[src/rtl/decode_stage.sv]
// Decode stage: field split, immediate extension, registered output bundle
// behind valid/ready, and a register scoreboard for RAW/WAW stalls.
module decode_stage #(
  parameter int OPC_W       = 4,
  parameter int REG_W       = 4,
  parameter int INSTR_W     = 16,
  parameter int IMM_W       = 8,
  parameter int RTYPE_LIMIT = 5,
  parameter int BEQ_OPC     = 5,
  parameter int LOAD_OPC    = 6,
  parameter int STORE_OPC   = 7,
  parameter int SIGN_EXT    = 0
) (
  input  logic               clk,
  input  logic               rst,
  input  logic               in_valid,
  output logic               in_ready,
  input  logic [INSTR_W-1:0] instruction,
  output logic               out_valid,
  input  logic               out_ready,
  output logic [OPC_W-1:0]   opcode,
  output logic [REG_W-1:0]   read_reg1,
  output logic [REG_W-1:0]   read_reg2,
  output logic [REG_W-1:0]   write_reg,
  output logic [IMM_W-1:0]   immediate,
  output logic               reg_write,
  output logic               is_rtype,
  input  logic               wb_valid,
  input  logic [REG_W-1:0]   wb_reg,
  input  logic               flush,
  output logic               busy
);

  localparam int NREGS = 2**REG_W;

  if (INSTR_W != OPC_W + 3*REG_W) begin : g_bad_instr_w
    $error("INSTR_W must equal OPC_W + 3*REG_W");
  end
  if (IMM_W < REG_W) begin : g_bad_imm_w
    $error("IMM_W must be >= REG_W");
  end

  logic [OPC_W-1:0]        d_opc;
  logic [REG_W-1:0]        d_rs1;
  logic [REG_W-1:0]        d_rs2;
  logic [REG_W-1:0]        d_low;
  logic signed [REG_W-1:0] d_low_s;
  logic [REG_W-1:0]        d_wr;
  logic [IMM_W-1:0]        d_imm;
  logic                    d_rtype;
  logic                    d_beq;
  logic                    d_load;
  logic                    d_store;
  logic                    d_regw;
  logic                    d_use1;
  logic                    d_use2;

  assign d_opc   = instruction[INSTR_W-1 -: OPC_W];
  assign d_rs1   = instruction[INSTR_W-OPC_W-1 -: REG_W];
  assign d_rs2   = instruction[INSTR_W-OPC_W-REG_W-1 -: REG_W];
  assign d_low   = instruction[REG_W-1:0];
  assign d_low_s = d_low;

  assign d_rtype = int'(d_opc) < RTYPE_LIMIT;
  assign d_beq   = int'(d_opc) == BEQ_OPC;
  assign d_load  = int'(d_opc) == LOAD_OPC;
  assign d_store = int'(d_opc) == STORE_OPC;
  assign d_regw  = ~(d_beq | d_store);
  assign d_use1  = ~d_load;
  assign d_use2  = d_rtype | d_beq | d_load | d_store;
  assign d_wr    = d_rtype ? d_low : d_rs1;

  always_comb begin
    d_imm = '0;
    if (!d_rtype) begin
      if (SIGN_EXT != 0) d_imm = IMM_W'(d_low_s);
      else               d_imm = IMM_W'(d_low);
    end
  end

  logic [NREGS-1:0] sb;
  logic [NREGS-1:0] wb_mask;
  logic [NREGS-1:0] held_mask;
  logic [NREGS-1:0] set_mask;
  logic [NREGS-1:0] blocked;
  logic             hazard;
  logic             accept;
  logic             issue;

  assign wb_mask   = wb_valid ? (NREGS'(1) << wb_reg) : '0;
  assign held_mask = (out_valid & reg_write) ? (NREGS'(1) << write_reg) : '0;
  // A same-cycle writeback releases the stall; the held bundle is not yet
  // in the scoreboard, so its destination blocks separately.
  assign blocked   = (sb & ~wb_mask) | held_mask;

  assign hazard = (d_use1 & blocked[d_rs1])
                | (d_use2 & blocked[d_rs2])
                | (d_regw & blocked[d_wr]);

  assign in_ready = ~rst & ~hazard & (~out_valid | out_ready) & ~flush;
  assign accept   = in_valid & in_ready;
  assign issue    = out_valid & out_ready & ~flush;
  assign set_mask = (issue & reg_write) ? (NREGS'(1) << write_reg) : '0;
  assign busy     = |sb;

  always_ff @(posedge clk) begin
    if (rst) sb <= '0;
    else     sb <= (sb & ~wb_mask) | set_mask;
  end

  always_ff @(posedge clk) begin
    if (rst) begin
      out_valid <= 1'b0;
      opcode    <= '0;
      read_reg1 <= '0;
      read_reg2 <= '0;
      write_reg <= '0;
      immediate <= '0;
      reg_write <= 1'b0;
      is_rtype  <= 1'b0;
    end else if (flush) begin
      out_valid <= 1'b0;
    end else if (accept) begin
      out_valid <= 1'b1;
      opcode    <= d_opc;
      read_reg1 <= d_rs1;
      read_reg2 <= d_rs2;
      write_reg <= d_wr;
      immediate <= d_imm;
      reg_write <= d_regw;
      is_rtype  <= d_rtype;
    end else if (issue) begin
      out_valid <= 1'b0;
    end
  end

endmodule

[config.mk]
export PLATFORM = ihp-sg13g2
export DESIGN_NAME = decode_stage
export DESIGN_NICKNAME = d
export VERILOG_FILES = /design/src/rtl/decode_stage.sv
export SDC_FILE = /design/constraint.sdc
export NUM_CORES = 1
export LEC_CHECK = 0
export ABC_AREA = 1
export CAP_MARGIN = 20
export CORE_MARGIN = 35
export CORE_UTILIZATION = 40
export CTS_CLUSTER_DIAMETER = 200
export DETAILED_ROUTE_END_ITERATION = 10
export DONT_BUFFER_PORTS = 1
export GPL_ROUTABILITY_DRIVEN = 1
export HOLD_SLACK_MARGIN = 0.03
export PLACE_DENSITY_LB_ADDON = 0.08
export SKIP_LAST_GASP = 1
export SYNTH_ARGS = -nofsm -noshare
export SYNTH_HDL_FRONTEND = slang
export SYNTH_SLANG_ARGS = --single-unit
[constraint.sdc]
create_clock -name clk -period 1.5 [get_ports clk]
set_input_delay 0.225 -clock clk [delete_from_list [all_inputs] [get_ports clk]]
set_output_delay 0.225 -clock clk [all_outputs]
set_load 0.02 [all_outputs]
==> qor.yml, run 1 <==
finish:
  layout_commonest_cell: "nand2_1"
  drive_gt1_frac: 0.153
  fin_nets: 621
  largest-register: "sb"
  layout_common_cells: "nand2_1, buf_1, nand3_1, nor2_1, tiehi"
  area_delta_synth_final_pct: 30.8
  antenna_cells: 0
  fin_area_sq_mm: 0.00685
  largest_reg_flops: 16
floorplanning:
  die-area_sq_mm: 0.0340
  num_tap_cells: 0
  rows: 29
  core_area_sq_mm: 0.0125
  ios: 55
  die-height_um: 184
  initial_utilization: 0.418
  die_w_um: 184
setup_path:
  r2r_slack_ps: -220
  critical_path.top_delay_family: "simple AND/OR/NAND/NOR gates"
  cp-end-kind: "output port"
  cp_common_cell: "nand3_1"
  crit_chain: "inv_1, nand3_1, buf_4, nor2_2, nand2_2, buf_1, nand2_1, nand2_1, nand3_1, nand3_1, nand3b_1, nor2b_2, nor2_2, nand2_2, buf_8, inv_4"
  path_buf_inv: 5
  startpoint_type: "register"
  cp_num_cells: 16
  cp_slowest_cell: "dfrbpq_2"
  crit_type: "register to output port"
  slowest_delay_ps: 230
  crit_required_ps: 1270
  worst_ep_arrival_time_ps: 1550
  r2r.worst_path.cells: 20
  cp_max_fo: 5
sta:
  timing.slew.headroom: 0.868
  hold_viol_final: 0
  skew_ps: 11.3
  rsz0062_at_grt: "true"
  worst_pin_slew_ps: 331
  worst_slack_ps: -275
  fin_setup_tns_ps: -4410
  drv_fanout: 0
  period_needed_ps: 1780
  slew_viol_final: 0
  setup_viol: 24
  fmax_ghz: 0.563
  post-route-period-util: 1.18
routing:
  ant_nets: 0
  drtIter0Drc: 151
  first_pass_iters: 4
  wl_mm: 14.7
  vias_per_cell: 5.59
  num_vias: 3353
  drc: 0
  wl_per_cell_um: 24.5
yosys:
  ys_warn_count: 1
  avgSynthCellArea_sq_um: 11.9
  yosysSeqAreaShare: 0.365
  ys_types: 24
  synth_area_sq_mm: 0.00524
  postSynthCellCount: 440
  yosys_register_bits: 39
power:
  irDropWorstVdd_mv: 6.18
  leakagePower_uw: 0.377
  power_density_mw_per_mm2: 339
global_route:
  grt_first_pass_wirelength_mm: 21.6
  grt_pass1_vias: 3381
  grt_max_degree: 22
  antenna_found_initial: 0
  overflow: 0
  grt_usage: 0.0563
hold_path:
  holdPathStages: 2
  hold_class: "input port to register"
clock_network:
  cts_root_buf: "buf_4"
  ctsHtreeMaxLevel: 3
  cts_tree: "done"
  cts.sinks: 39
  clk_pin_slew_worst_paths_ps: 50
  cts_buffers: 9
  clock_latency_ps: 240
  cts_max_path_buffers: 2
placed_design:
  pre_cts_ws_ps: -276
  io_buffers: 0
  placed_cell_area_sq_mm: 0.00613
  gp_congestion: 0.501
  hpwlAfterDp_mm: 11.7
run_status:
  outcome: "finished, violations left"
  violations: "setup timing"
flow_run:
  maxCapViolCount: 0
[final cells by class]
type	count	area, sq um
Tie cell	43	312
Timing Repair Buffer	126	1250
Sequential cell	39	1920
Fill cell	775	5670
Inverter	34	198
Clock inverter	1	5.44
Clock buffer	15	174
Multi-Input combinational cell	342	2990
[power breakdown]
part           internal, uW  switching [uW]
Sequential             1430            19.8
Combinational           153             181
Clock                   267             270
[per-stage QoR]
| stage | hold WS (ps) | instances | power [uW] | util |
|---|---|---|---|---|
| global placement | 292 | 556 | 1740 | 0.490 |
| detailed placement | 292 | 556 | 1740 | 0.490 |
| finish | 115 | 600 | 2320 | 0.547 |
| CTS | 39.1 | 585 | 2290 | 0.522 |
| floorplan | 309 | 481 | 1660 | - |
| global route | 89.9 | 600 | 2420 | 0.547 |
[kinds of logic (layout without fill, tap and decap cells)]
| kind of cell | count (synthesis) | count (layout) | share of synthesized area |
|---|---|---|---|
| DFF | 39 | 39 | 0.365 |
| and+or+nand+nor | 309 | 309 | 0.492 |
| AOI/OAI and AO/OA | 33 | 33 | 0.0582 |
| other | 2 | 43 | 0.00277 |
| buffers and inverters | 57 | 176 | 0.0828 |
[synth_stat cells]
cell,count,area share
nor2_1,54,0.075
nand2b_1,4,0.0069
nand2_1,111,0.15
a21oi_1,25,0.043
nor4_1,4,0.0083
buf_8,4,0.018
a21oi_2,1,0.0028
tielo,1,0.0014
dfrbpq_1,39,0.36
buf_4,1,0.0028
nand4_1,21,0.044
buf_2,3,0.0052
nor2_2,3,0.0062
nand2_2,1,0.0021
nand3b_1,1,0.0024
o21ai_1,7,0.012
inv_1,32,0.033
inv_2,2,0.0028
tiehi,1,0.0014
buf_1,15,0.021
nor3_1,12,0.021
nor2b_2,4,0.0097
nand3_1,88,0.15
nor2b_1,6,0.010
[metal layers]
layer	wire, um	track usage	up-vias	share of wire
Metal1	-	-	1763	-
Metal2	7020	0.127	1489	0.48
Metal3	7050	0.0994	101	0.48
Metal4	614	0.00168	0	0.042
Metal5	0	0	-	0
[what timing repair did]
action | 4_1_cts | 5_1_grt
pin swaps | 16 | 20
hold endpoints to repair | 0 | 8
hold buffers | 0 | 3
setup endpoints to repair | 24 | 24
setup buffers | 13 | 13
resized for setup | 26 | 27
cloned | 0 | 0
[final timing paths]
path,startpoint,to
setup / recovery,write_reg[0]$_SDFFE_PP0P_,in_ready
hold / removal,flush,out_valid$_SDFFE_PP0P_
setup reg to reg,write_reg[0]$_SDFFE_PP0P_,immediate[1]$_SDFFE_PP0P_
hold reg to reg,sb[8]$_SDFF_PP0_,sb[8]$_SDFF_PP0_
(Power assumes the default switching activity.)
==> run 2: changes to the inputs <==
--- a/config.mk
+++ b/config.mk
@@ -8,7 +8,7 @@
 export ABC_AREA = 1
 export CAP_MARGIN = 20
 export CORE_MARGIN = 35
-export CORE_UTILIZATION = 40
+export CORE_UTILIZATION = 30
 export CTS_CLUSTER_DIAMETER = 200
 export DETAILED_ROUTE_END_ITERATION = 10
 export DONT_BUFFER_PORTS = 1
==> run 2 against run 1 <==
Against the previous run:
- the run still ends with setup timing unresolved
- design area fell by 0.26%
- setup slack worse by 100 ps
- sequential cell count is the same
- die area grew 20%
- sequential share of layout area grew 0.074 points
- global-route usage decreased by 0.52 points
- first-iteration DRC count grew 7.9%
- sequential power about the same
- count of clock-buffer cells in the layout did not move
- utilization is 14 points lower
- non-clock buffer count rose by 1
- hold slack better by 7.0 ps
==> qor.yml, run 2 (synthesis gave the netlist of run 1 again) <==
sta:
  skew_ps: 12.4  # was 11.3 ps
  hold_viol_final: 0  # unchanged
  timing.slew.headroom: 0.914  # was 0.868
  worst_slack_ps: -376  # was -275 ps
  period_needed_ps: 1880  # was 1780 ps
  worst_pin_slew_ps: 215  # was 331 ps
  post-route-period-util: 1.25  # was 1.18
  drv_fanout: 0  # unchanged
  rsz0062_at_grt: "true"  # unchanged
  setup_viol: 24  # unchanged
  fmax_ghz: 0.533  # was 0.563 GHz
  fin_setup_tns_ps: -7180  # was -4410 ps
  slew_viol_final: 0  # unchanged
floorplanning:
  num_tap_cells: 0  # unchanged
  die-area_sq_mm: 0.0409  # was 0.0340 sq mm
  rows: 34  # was 29
  core_area_sq_mm: 0.0170  # was 0.0125 sq mm
  die_w_um: 202  # was 184 um
  die-height_um: 202  # was 184 um
  ios: 55  # unchanged
  initial_utilization: 0.309  # was 0.418
finish:
  drive_gt1_frac: 0.140  # was 0.153
  antenna_cells: 0  # unchanged
  nFillCells: 1160  # was 775
  layout.cells.non_filler: 601  # was 600
  layout_commonest_cell: "nand2_1"  # unchanged
  largest_reg_flops: 16  # unchanged
  area_delta_synth_final_pct: 30.4  # was 30.8%
  largest-register: "sb"  # unchanged
  fin_nets: 622  # was 621
  layout_common_cells: "nand2_1, buf_1, nand3_1, nor2_1, tiehi"  # unchanged
global_route:
  antenna_found_initial: 0  # unchanged
  grt_max_degree: 22  # unchanged
  grt_pass1_vias: 3367  # was 3381
  overflow: 0  # unchanged
  grt_usage: 0.0511  # was 0.0563
  grt_first_pass_wirelength_mm: 23.5  # was 21.6 mm
placed_design:
  hpwlAfterDp_mm: 12.9  # was 11.7 mm
  gp_congestion: 0.506  # was 0.501
  io_buffers: 0  # unchanged
  dp_cells: 554  # was 556
  pre_cts_ws_ps: -275  # was -276 ps
setup_path:
  cp_slowest_cell: "dfrbpq_2"  # unchanged
  crit_chain: "buf_8, nor3_2, buf_1, nand3_1, buf_1, nand3_1, nand2_1, nand2_1, nand3_1, nand3_1, nand2_1, nor2b_1, nor2_2, nand2_2, buf_8, inv_4"  # was inv_1, nand3_1, buf_4, nor2_2, nand2_2, buf_1, nand2_1, nand2_1, nand3_1, nand3_1, nand3b_1, nor2b_2, nor2_2, nand2_2, buf_8, inv_4
  cp_common_cell: "nand3_1"  # unchanged
  worst_ep_arrival_time_ps: 1650  # was 1550 ps
  cp-end-kind: "output port"  # unchanged
  crit_required_ps: 1270  # about the same
  cp_max_fo: 5  # unchanged
  startpoint_type: "register"  # unchanged
  slowest_delay_ps: 220  # was 230 ps
  crit_type: "register to output port"  # unchanged
power:
  leakagePower_uw: 0.649  # was 0.377 uW
  power.total_uw: 2340  # was 2320 uW
  irDropWorstVdd_mv: 19.7  # was 6.18 mV
  power_density_mw_per_mm2: 343  # was 339 mW/mm^2
routing:
  num_vias: 3377  # was 3353
  vias_per_cell: 5.62  # was 5.59
  drtIter0Drc: 163  # was 151
  wl_per_cell_um: 26.5  # was 24.5 um
  dr_wl_metal4_um: 858  # was 614 um
  ant_nets: 0  # unchanged
  wl_metal2_mm: 8.43  # was 7.02 mm
  drc: 0  # unchanged
  wl_mm: 15.9  # was 14.7 mm
  first_pass_iters: 4  # unchanged
  route.metal3.wl_mm: 6.63  # was 7.05 mm
clock_network:
  cts_root_buf: "buf_4"  # unchanged
  cts_tree: "done"  # unchanged
  clock_latency_ps: 230  # was 240 ps
  clk_pin_slew_worst_paths_ps: 60  # was 50 ps
  cts.sinks: 39  # unchanged
  ctsHtreeMaxLevel: 3  # unchanged
  cts_buffers: 9  # unchanged
  cts_max_path_buffers: 2  # unchanged
hold_path:
  hold_class: "input port to register"  # unchanged
run_status:
  outcome: "finished, violations left"  # unchanged
  violations: "setup timing"  # unchanged
flow_run:
  maxCapViolCount: 0  # unchanged
-- run 2: changes by cell type in the layout (fill, tap and decap cells not counted), sizes merged --
cell | previous run | this run
dlygate4sd3 | 3 | 4
-- run 2: worst paths after layout --
kind	from	endpoint	slack, ps	cells after the start
setup / recovery	write_reg[2]$_SDFFE_PP0P_	in_ready	-380	16
hold / removal	flush	out_valid$_SDFFE_PP0P_	120	2
setup reg to reg	write_reg[2]$_SDFFE_PP0P_	out_valid$_SDFFE_PP0P_	-330	19
hold reg to reg	read_reg2[3]$_SDFFE_PP0P_	read_reg2[3]$_SDFFE_PP0P_	380	2
-- run 2: area by class of cell --
| cell class | instances | area [sq um] | area share |
|---|---|---|---|
| clock buffers | 15 | 174 | 0.0255 |
| clock inverters | 1 | 5.44 | 0.000797 |
| inverters | 34 | 200 | 0.0292 |
| multi-input cells | 342 | 2980 | 0.437 |
| flip-flops and latches | 39 | 1920 | 0.281 |
| tie cells | 43 | 312 | 0.0457 |
| repair buffers | 127 | 1240 | 0.181 |
-- run 2: per-stage QoR --
step | instance area, sq um | hold WS [ps] | util
after CTS | 6630 | 30.7 | 0.391
after global placement | 6100 | 298 | 0.360
final | 6830 | 122 | 0.403
after floorplan | 5560 | 309 | -
after global routing | 6830 | 94.1 | 0.403
after detailed placement | 6100 | 295 | 0.360
-- run 2: report_power, final --
group          switching (uW)  internal (uW)
Sequential               19.7           1430
Combinational             183            157
Clock                     287            268
-- run 2: critical path, delay by kind of cell (launching register included) --
family,cells,cell delay (ps)
flip-flops,1,220
AND/OR/NAND/NOR,11,810
buffers and inverters,5,400
-- run 2: repair_timing --
action / CTS / global route
resized for setup: 30 / 24
endpoints found under the hold margin: 1 / 7
endpoints found under the setup margin: 24 / 26
setup buffers: 25 / 19
hold buffers: 1 / 3
pin swaps: 16 / 15
-- run 2: per-layer routing --
layer / vias up / part of all wire / global-route usage
Metal5: - / 0 / 0
Metal4: 0 / 0.054 / 0.000944
Metal3: 96 / 0.42 / 0.0794
Metal2: 1513 / 0.53 / 0.129
Metal1: 1768 / - / -
==> run 3: changes to the inputs <==
--- a/config.mk
+++ b/config.mk
@@ -7,6 +7,7 @@
 export LEC_CHECK = 0
 export ABC_AREA = 1
 export CAP_MARGIN = 20
+export CORE_ASPECT_RATIO = 1.4
 export CORE_MARGIN = 35
 export CORE_UTILIZATION = 30
 export CTS_CLUSTER_DIAMETER = 200
@@ -14,7 +15,7 @@
 export DONT_BUFFER_PORTS = 1
 export GPL_ROUTABILITY_DRIVEN = 1
 export HOLD_SLACK_MARGIN = 0.03
-export PLACE_DENSITY_LB_ADDON = 0.08
+export PLACE_DENSITY = 0.49
 export SKIP_LAST_GASP = 1
 export SYNTH_ARGS = -nofsm -noshare
 export SYNTH_HDL_FRONTEND = slang
==> run 3 against run 2 <==
Against the previous run:
- the run still ends with setup timing unresolved
- routed wire length down 9.8%
- hold slack worse by 20 ps
- utilization down 0.40 points
- clock skew down 9.3 ps
- critical path depth down 2
- design area down 1.7%
- sequential power about the same
- non-clock buffer count down 16
- sequential share of layout area up 0.49 points
- total power up 9.1%
==> qor.yml, run 3 (synthesis gave the netlist of run 1 again) <==
power:
  leakagePower_uw: 0.650  # was 0.649 uW
  irDropWorstVdd_mv: 12.7  # was 19.7 mV
  p_switching_uw: 487  # was 490 uW
  power_density_mw_per_mm2: 381  # was 343 mW/mm^2
  swShare: 0.191  # was 0.209
  p_int_uw: 2070  # was 1850 uW
  clockPowerShare: 0.305  # was 0.237
  seqPwrFrac: 0.570  # was 0.618
  share_comb_of_total_power: 0.125  # was 0.145
clock_network:
  cts_buffers: 9  # unchanged
  cts_max_path_buffers: 2  # unchanged
  cts_root_buf: "buf_8"  # was buf_4
  clock_latency_ps: 180  # was 230 ps
  cts_tree: "done"  # unchanged
  ctsHtreeMaxLevel: 3  # unchanged
  clk_pin_slew_worst_paths_ps: 30  # was 60 ps
  cts.sinks: 39  # unchanged
sta:
  worst_slack_ps: -223  # was -376 ps
  fmax_ghz: 0.580  # was 0.533 GHz
  setup_viol: 24  # unchanged
  timing.slew.headroom: 0.878  # was 0.914
  holdWs_ps: 103  # was 122 ps
  period_needed_ps: 1720  # was 1880 ps
  slew_viol_final: 0  # unchanged
  drv_fanout: 0  # unchanged
  worst_pin_slew_ps: 307  # was 215 ps
  skew_ps: 3.10  # was 12.4 ps
  hold_viol_final: 0  # unchanged
  post-route-period-util: 1.15  # was 1.25
  fin_setup_tns_ps: -4140  # was -7180 ps
  rsz0062_at_grt: "true"  # unchanged
floorplanning:
  ios: 55  # unchanged
  die_w_um: 182  # was 202 um
  core_area_sq_mm: 0.0168  # was 0.0170 sq mm
  num_tap_cells: 0  # unchanged
  initial_utilization: 0.311  # was 0.309
  die-area_sq_mm: 0.0411  # was 0.0409 sq mm
  die-height_um: 226  # was 202 um
  rows: 40  # was 34
placed_design:
  placed_cell_area_sq_mm: 0.00614  # was 0.00610 sq mm
  pre_cts_ws_ps: -283  # was -275 ps
  gp_congestion: 0.518  # was 0.506
  io_buffers: 0  # unchanged
  hpwlAfterDp_mm: 12.3  # was 12.9 mm
routing:
  wl_mm: 14.4  # was 15.9 mm
  drc: 0  # unchanged
  first_pass_iters: 4  # unchanged
  ant_nets: 0  # unchanged
  route.metal3.wl_mm: 5.97  # was 6.63 mm
  num_vias: 3310  # was 3377
  wl_per_cell_um: 24.5  # was 26.5 um
  drtIter0Drc: 200  # was 163
  dr_wl_metal4_um: 858  # unchanged
  vias_per_cell: 5.66  # was 5.62
  wl_metal2_mm: 7.53  # was 8.43 mm
run_status:
  violations: "setup timing"  # unchanged
  outcome: "finished, violations left"  # unchanged
hold_path:
  hold_class: "input port to register"  # unchanged
setup_path:
  crit_chain: "buf_2, nor3_2, nand3_1, buf_2, nand2_1, nand2_1, nand3_1, nand3_1, nand3b_1, nor2b_2, nor2_2, nand2_2, buf_2, inv_4"  # was buf_8, nor3_2, buf_1, nand3_1, buf_1, nand3_1, nand2_1, nand2_1, nand3_1, nand3_1, nand2_1, nor2b_1, nor2_2, nand2_2, buf_8, inv_4
  slowest_delay_ps: 220  # about the same
  crit_required_ps: 1270  # about the same
  startpoint_type: "register"  # unchanged
  cp_max_fo: 8  # was 5
  cp-end-kind: "output port"  # unchanged
  worst_ep_arrival_time_ps: 1500  # was 1650 ps
  cp_slowest_cell: "dfrbpq_2"  # unchanged
  crit_type: "register to output port"  # unchanged
finish:
  fin_nets: 606  # was 622
  post-route-util: 0.399  # was 0.403
  layout_common_cells: "nand2_1, nand3_1, buf_1, nor2_1, tiehi"  # was nand2_1, buf_1, nand3_1, nor2_1, tiehi
  fin_area_sq_mm: 0.00672  # was 0.00683 sq mm
  antenna_cells: 0  # unchanged
  area_delta_synth_final_pct: 28.2  # was 30.4%
  nFillCells: 1138  # was 1160
  largest-register: "sb"  # unchanged
  drive_gt1_frac: 0.147  # was 0.140
  layout_commonest_cell: "nand2_1"  # unchanged
  largest_reg_flops: 16  # unchanged
global_route:
  antenna_found_initial: 0  # unchanged
  grt_max_degree: 22  # unchanged
  overflow: 0  # unchanged
  grt_usage: 0.0471  # was 0.0511
  grt_first_pass_wirelength_mm: 21.5  # was 23.5 mm
  grt_pass1_vias: 3173  # was 3367
flow_run:
  maxCapViolCount: 0  # unchanged
run 3: cell count changes in the layout (fill, tap and decap cells not counted), sizes merged:
| cell | change |
|---|---|
| dlygate4sd3 | -4 |
| buf | -12 |
run 3: final cells by class:
type / count / area [sq um] / share of cell area
Inverter: 34 / 201 / 0.0300
Clock inverter: 1 / 5.44 / 0.000811
Clock buffer: 15 / 256 / 0.0381
Timing Repair Buffer: 111 / 1050 / 0.156
Multi-Input combinational cell: 342 / 2970 / 0.443
Tie cell: 43 / 312 / 0.0465
Sequential cell: 39 / 1920 / 0.286
run 3: path summary, 6_finish.rpt:
check             slack, ps  cells past startpoint                      start                        end
setup / recovery       -220                     14  write_reg[2]$_SDFFE_PP0P_                   in_ready
hold / removal          100                      1                        rst           sb[2]$_SDFF_PP0_
setup reg to reg       -210                     17  write_reg[2]$_SDFFE_PP0P_  read_reg2[1]$_SDFFE_PP0P_
hold reg to reg         360                      2           sb[9]$_SDFF_PP0_           sb[9]$_SDFF_PP0_
run 3: routing by layer:
metal / vias up / global-route usage / share of wire
Metal1: 1744 / - / -
Metal5: - / 0 / 0
Metal4: 2 / 0.00466 / 0.060
Metal3: 103 / 0.0719 / 0.42
Metal2: 1461 / 0.117 / 0.52
run 3: timing repair:
action / CTS / global route
setup buffers: 14 / 3
hold buffers: 0 / 0
pin swaps: 20 / 19
endpoints found under the setup margin: 24 / 24
gates resized for setup: 26 / 19
run 3: power groups by stage:
stage	sequential, uW	combinational, uW	clock [uW]
global route	1460	354	849
finish	1460	319	780
detailed placement	1470	279	0
global placement	1470	279	0
CTS	1460	303	805
floorplan	1470	193	0
run 3: critical path: cells and delay by family (launching register included):
kind	cells	cell delay, ps
and+or+nand+nor	10	790
buffers and inverters	4	330
DFF	1	220
run 3: metrics by stage:
stage,cells,power (uW)
6_report,585,2560
5_1_grt,585,2660
4_1_cts,582,2570
3_5_place_dp,552,1750
3_3_place_gp,552,1750
2_1_floorplan,481,1660
